**config.mk**
```make
export PLATFORM = asap7
export DESIGN_NAME = aes_ctr_xor_stage
export DESIGN_NICKNAME = d
export VERILOG_FILES = /design/src/rtl/aes_ctr_xor_stage.sv
export SDC_FILE = /design/constraint.sdc
export NUM_CORES = 1
export LEC_CHECK = 0
export BUFFER_PORTS_ARGS = -buffer_cell BUFx2_ASAP7_75t_R
export CORE_AREA = 1 1 17.6 16.2
export CORNER = TC
export CTS_CLUSTER_SIZE = 30
export DETAILED_ROUTE_END_ITERATION = 16
export DIE_AREA = 0 0 18.6 17.2
export PLACE_DENSITY = 0.95
export SLEW_MARGIN = 20
export SYNTH_ARGS = -nofsm -noshare
export SYNTH_HDL_FRONTEND = slang
export SYNTH_SLANG_ARGS = --single-unit
export TNS_END_PERCENT = 20
```
**constraint.sdc**
```tcl
# times in ps, capacitances in fF
create_clock -name clk -period 802 [get_ports clk]
set_input_delay 80.2 -clock clk [delete_from_list [all_inputs] [get_ports clk]]
set_output_delay 80.2 -clock clk [all_outputs]
set_load 2 [all_outputs]
```
**src/rtl/aes_ctr_xor_stage.sv**
```systemverilog
// ============================================================================
// aes_ctr_xor_stage
// ----------------------------------------------------------------------------
// Final datapath stage of the AES-256-CTR core. Joins the plaintext stream
// with the keystream coming out of the AES round pipeline, XORs each
// plaintext word with its keystream word and presents the ciphertext on an
// AXI-Stream master port. tlast comes from the plaintext side only, and
// backpressure from the master port is fully supported.
//
// Build option:
//   AES_CTR_XOR_SKID_EN  defined   -> two-entry output buffer (main + skid).
//                                     Input readies come from a register, so
//                                     there is no combinational path from
//                                     m_axis_tready to the input readies.
//                        undefined -> single output register. Input readies
//                                     depend combinationally on
//                                     m_axis_tready. Throughput and output
//                                     behaviour are the same in both builds.
//
// Parameters:
//   DATA_WIDTH   width of plaintext, keystream and ciphertext words
//   CNT_WIDTH    width of the per-packet beat counter
//
// Ports:
//   clk, rst_n        clock (rising edge) / asynchronous active-low reset
//   s_pt_*            plaintext AXI-Stream slave (tdata, tvalid, tlast, tready)
//   s_ks_*            keystream AXI-Stream slave (tdata, tvalid, tready)
//   m_axis_*          ciphertext AXI-Stream master (tdata, tvalid, tlast, tready)
//   beat_count        ciphertext beats transferred so far in the current packet
//   pkt_done          one-cycle pulse in the cycle after the tlast beat transfers
// ============================================================================

module aes_ctr_xor_stage #(
    parameter int DATA_WIDTH = 128,
    parameter int CNT_WIDTH  = 32
) (
    input  logic                  clk,
    input  logic                  rst_n,

    input  logic [DATA_WIDTH-1:0] s_pt_tdata,
    input  logic                  s_pt_tvalid,
    input  logic                  s_pt_tlast,
    output logic                  s_pt_tready,

    input  logic [DATA_WIDTH-1:0] s_ks_tdata,
    input  logic                  s_ks_tvalid,
    output logic                  s_ks_tready,

    output logic [DATA_WIDTH-1:0] m_axis_tdata,
    output logic                  m_axis_tvalid,
    output logic                  m_axis_tlast,
    input  logic                  m_axis_tready,

    output logic [CNT_WIDTH-1:0]  beat_count,
    output logic                  pkt_done
);

    // Output buffer occupancy. ST_FULL is only reachable in the skid build.
    typedef enum logic [1:0] {
        ST_EMPTY = 2'd0,
        ST_ONE   = 2'd1,
        ST_FULL  = 2'd2
    } state_t;

    state_t                state;
    state_t                state_nxt;

    logic                  can_accept;
    logic                  join_fire;
    logic                  m_fire;
    logic [DATA_WIDTH-1:0] xor_word;

    logic [DATA_WIDTH-1:0] main_data;
    logic                  main_last;

    // The two inputs are consumed strictly as a pair: each side's ready
    // depends on the other side's valid, so a word is never taken from one
    // stream without its partner from the other.
    assign xor_word      = s_pt_tdata ^ s_ks_tdata;
    assign join_fire     = s_pt_tvalid & s_ks_tvalid & can_accept;
    assign s_pt_tready   = s_ks_tvalid & can_accept;
    assign s_ks_tready   = s_pt_tvalid & can_accept;

    // The main register is always the word on the master port; it is valid
    // whenever the buffer holds anything.
    assign m_axis_tvalid = (state != ST_EMPTY);
    assign m_axis_tdata  = main_data;
    assign m_axis_tlast  = main_last;
    assign m_fire        = m_axis_tvalid & m_axis_tready;

`ifdef AES_CTR_XOR_SKID_EN

    logic [DATA_WIDTH-1:0] skid_data;
    logic                  skid_last;
    logic                  can_accept_q;

    // can_accept_q resets low, which also keeps both input readies low for
    // the whole time rst_n is asserted.
    assign can_accept = can_accept_q;

    // Next occupancy of the two-entry buffer. In ST_FULL can_accept is low,
    // so no join can happen there and only the drain of main matters.
    always_comb begin
        state_nxt = state;
        case (state)
            ST_EMPTY: begin
                if (join_fire) begin
                    state_nxt = ST_ONE;
                end
            end
            ST_ONE: begin
                if (join_fire && !m_fire) begin
                    state_nxt = ST_FULL;
                end else if (!join_fire && m_fire) begin
                    state_nxt = ST_EMPTY;
                end
            end
            ST_FULL: begin
                if (m_fire) begin
                    state_nxt = ST_ONE;
                end
            end
            default: state_nxt = ST_EMPTY;
        endcase
    end

    // Buffer registers. A join that arrives while main is stalled lands in
    // the skid register. A join that arrives while main is being taken
    // reloads main directly. When main drains from ST_FULL the skid word
    // moves forward. can_accept is registered from the next occupancy, so
    // it always equals (state != ST_FULL) without looking at m_axis_tready.
    always_ff @(posedge clk or negedge rst_n) begin
        if (!rst_n) begin
            state        <= ST_EMPTY;
            can_accept_q <= 1'b0;
            main_data    <= '0;
            main_last    <= 1'b0;
            skid_data    <= '0;
            skid_last    <= 1'b0;
        end else begin
            state        <= state_nxt;
            can_accept_q <= (state_nxt != ST_FULL);
            case (state)
                ST_EMPTY: begin
                    if (join_fire) begin
                        main_data <= xor_word;
                        main_last <= s_pt_tlast;
                    end
                end
                ST_ONE: begin
                    if (join_fire) begin
                        if (m_fire) begin
                            main_data <= xor_word;
                            main_last <= s_pt_tlast;
                        end else begin
                            skid_data <= xor_word;
                            skid_last <= s_pt_tlast;
                        end
                    end
                end
                ST_FULL: begin
                    if (m_fire) begin
                        main_data <= skid_data;
                        main_last <= skid_last;
                    end
                end
                default: begin
                    main_data <= main_data;
                end
            endcase
        end
    end

`else

    // A new pair can enter when the output register is empty or is being
    // taken this cycle. This makes a combinational path from m_axis_tready
    // to the input readies. rst_n is included so that the readies stay low
    // while reset is asserted.
    assign can_accept = rst_n & (!m_axis_tvalid | m_axis_tready);

    // Single-register occupancy. A join in ST_ONE is only possible together
    // with m_fire, so the register is reloaded and the state stays ST_ONE.
    always_comb begin
        state_nxt = state;
        case (state)
            ST_EMPTY: begin
                if (join_fire) begin
                    state_nxt = ST_ONE;
                end
            end
            ST_ONE: begin
                if (!join_fire && m_fire) begin
                    state_nxt = ST_EMPTY;
                end
            end
            default: state_nxt = ST_EMPTY;
        endcase
    end

    // Output register: loaded on every join. It keeps its value while it is
    // stalled, because no join can happen then.
    always_ff @(posedge clk or negedge rst_n) begin
        if (!rst_n) begin
            state     <= ST_EMPTY;
            main_data <= '0;
            main_last <= 1'b0;
        end else begin
            state <= state_nxt;
            if (join_fire) begin
                main_data <= xor_word;
                main_last <= s_pt_tlast;
            end
        end
    end

`endif

    // Per-packet beat counter and end-of-packet pulse. Both are shared by the
    // two builds. The counter wraps naturally, has no saturation, and clears
    // on the tlast beat so that the next packet starts from zero with no idle
    // cycle. pkt_done is a registered copy of the tlast transfer, so it is
    // high for exactly the cycle after that transfer.
    always_ff @(posedge clk or negedge rst_n) begin
        if (!rst_n) begin
            beat_count <= '0;
            pkt_done   <= 1'b0;
        end else begin
            pkt_done <= m_fire & m_axis_tlast;
            if (m_fire) begin
                if (m_axis_tlast) begin
                    beat_count <= '0;
                end else begin
                    beat_count <= beat_count + CNT_WIDTH'(1);
                end
            end
        end
    end

endmodule

```
==> flow_summary.json <==
{
  "outcome": "finished clean",
  "firstDrtPassIters": 4,
  "drtAntennaViolNets": 0,
  "clk_latency_ps": 87,
  "synth_top_cell_by_area": "DFFASRHQNx1",
  "synthSimpleGateAreaFrac_pct": 6.64,
  "synth_comb_area_leader": "compound AO/OA/AOI/OAI gates",
  "yosys-top-cells-area": "DFFASRHQNx1 47%, XOR2x2 16%, OA21x2 10%",
  "fp.coreArea_um2": 250,
  "fin_area_um2": 177,
  "wl_m3_um": 1680,
  "die_area_um2": 320,
  "synth_seq_cells": 163,
  "crit_fanout": 75,
  "dr.first_iter.drc_count": 272,
  "place_congestion": 0.588,
  "grtUsageTotal_pct": 12.9,
  "grt_max_degree": 104,
  "netlist.area_leader.share_pct": 46.8,
  "layout.cells.non_filler": 1591,
  "grt_pass1_vias": 10600,
  "start_kind": "flop",
  "setup_viol": 0,
  "synthToLayoutAreaGrowth_pct": 34.4,
  "grt_pass1_wl_um": 5290,
  "clk_pin_slew_worst_paths_ps": 19,
  "synth_cell_types": 24,
  "cap_violations": 0,
  "min_path_type": "input pin to async pin",
  "relSlewSlack_pct": 23.6,
  "io_pins": 427,
  "clock_sinks": 163,
  "cts_buffers": 17,
  "synth-adder-area-share_pct": 0,
  "cts_max_level": 4,
  "num_rows": 56,
  "layout_common_cells": "424 x BUFx2, 165 x INVx1, 163 x DFFASRHQNx1, 163 x TIEHIx1, 133 x AO21x1",
  "die_y_um": 17.2,
  "routed_via_density": 6.75,
  "vdd_drop_max_mv": 2.11,
  "drt-total-wl_um": 3460,
  "fmax_mhz": 2270,
  "tns_ps": 0,
  "period_minus_slack_ps": 441,
  "wl_m2_um": 993,
  "port_buffers": 426,
  "endpoint_kind": "flop",
  "drive_above_1_share_pct": 51.9,
  "layout_worst_path_cycle_share_pct": 55.0,
  "rsz0062_at_grt": "no",
  "dp.cells": 1557,
  "syn_area_um2": 132,
  "dpl_cell_area_um2": 170,
  "drc": 0,
  "avgSynthCellArea_um2": 0.146,
  "p_leak_nw": 124,
  "clk_path_buf_depth": 2,
  "root_buffer": "BUFx4",
  "start_util_pct": 52.8,
  "route.vias.total": 10700,
  "synthCells": 901,
  "finalClockSkew_ps": 6.84,
  "grt-ovfl-total": 0,
  "fp.dieW_um": 18.6,
  "hpwlAfterDp_um": 2760,
  "post-cts-setup-buffers": 0,
  "cts_resized": 0,
  "path_class": "flop to flop",
  "ys_seq_area_share_pct": 46.8,
  "wire_per_inst_um": 2.18,
  "hold_viol": 0,
  "synth_compound_area_share_pct": 20.7,
  "fin_nets": 1728,
  "yosys_warnings": 1,
  "powerDensity_nw_per_um2": 4620,
  "cts_tree": "built",
  "synth-xor-area-share_pct": 17.5,
  "route.m4.wl_um": 529,
  "hold_buffers": 0,
  "worstMarginPinSlew_ps": 244,
  "required_ps": 867,
  "arrival_ps": 506,
  "slew_viol_final": 0,
  "diodes": 0,
  "layout_commonest_cell": "BUFx2"
}
cells in the mapped netlist:
| cell type | n |
|---|---|
| AND2x2 | 19 |
| AND3x1 | 10 |
| AO21x1 | 133 |
| AO21x2 | 1 |
| AO22x1 | 1 |
| AO32x1 | 2 |
| AOI21x1 | 3 |
| BUFx2 | 47 |
| BUFx3 | 2 |
| BUFx6f | 1 |
| DFFASRHQNx1 | 163 |
| INVx1 | 165 |
| NAND2x1 | 2 |
| NOR2x1 | 3 |
| OA211x2 | 3 |
| OA21x2 | 131 |
| OAI21x1 | 10 |
| OR2x2 | 4 |
| OR3x1 | 26 |
| OR4x1 | 23 |
| OR5x1 | 7 |
| TIEHIx1 | 1 |
| XNOR2x2 | 16 |
| XOR2x2 | 128 |
state kept, by name, summed over array words and instances (netlist names):
signal and count:
beat_count 32, pkt_done 1, m_axis_tlast 1, state 1, m_axis_tdata 128
per-stage QoR:
step	utilization (%)	worst slack, ps	power (mW)	hold slack, ps
after floorplan	-	488	0.502	59.0
after global placement	68.2	290	0.601	73.8
after detailed placement	68.2	287	0.608	75.2
after CTS	70.8	358	0.820	7.73
after global routing	71.0	359	0.842	4.26
final	71.0	361	0.820	6.77
path summary, 6_finish.rpt:
path                                start           endpoint  slack (ps)  cells past startpoint
max                              state[0]   m_axis_tdata[74]         361                      4
min                                 rst_n   m_axis_tdata[94]           7                      1
max reg2reg                      state[0]   m_axis_tdata[74]         361                      4
min reg2reg                beat_count[31]     beat_count[31]          75                      2
max in group asynchronous           rst_n  m_axis_tdata[116]         638                      2
min in group clk              s_pt_tvalid           state[0]          22                      2
layer usage:
layer  global-route usage [%]  up-vias
M3                       26.3     1044
M1                          -     3860
M6                          0        2
M5                       5.76        4
M7                          0        -
M2                       25.5     5554
M4                       6.08      275
final cells by class:
class / count / area (um^2)
Clock buffer: 18 / 3.54
Clock inverter: 14 / 2.95
Fill cell: 1063 / 72.4
Inverter: 165 / 7.22
Multi-Input combinational cell: 522 / 59.2
Sequential cell: 163 / 61.8
Tap cell: 112 / 3.27
Tie cell: 163 / 7.13
Timing Repair Buffer: 434 / 32.3
power by group:
part | total (mW) | internal, mW | switching, mW | leakage (nW)
Clock | 0.216 | 0.105 | 0.111 | 7.49
Combinational | 0.304 | 0.164 | 0.141 | 87.5
Sequential | 0.301 | 0.274 | 0.0261 | 29.5
critical path: stages (launching register included):
cell	delay, ps
DFFASRHQNx1	83
OA211x2	123
BUFx3	94
AO21x1	43
OA21x2	22
kinds of logic after synthesis:
family / after synthesis
simple gates: 94
flops: 163
other cells: 1
xor+xnor: 144
compound gates: 284
buf+inv: 215
Note: power is estimated with default switching activity, not from simulation.
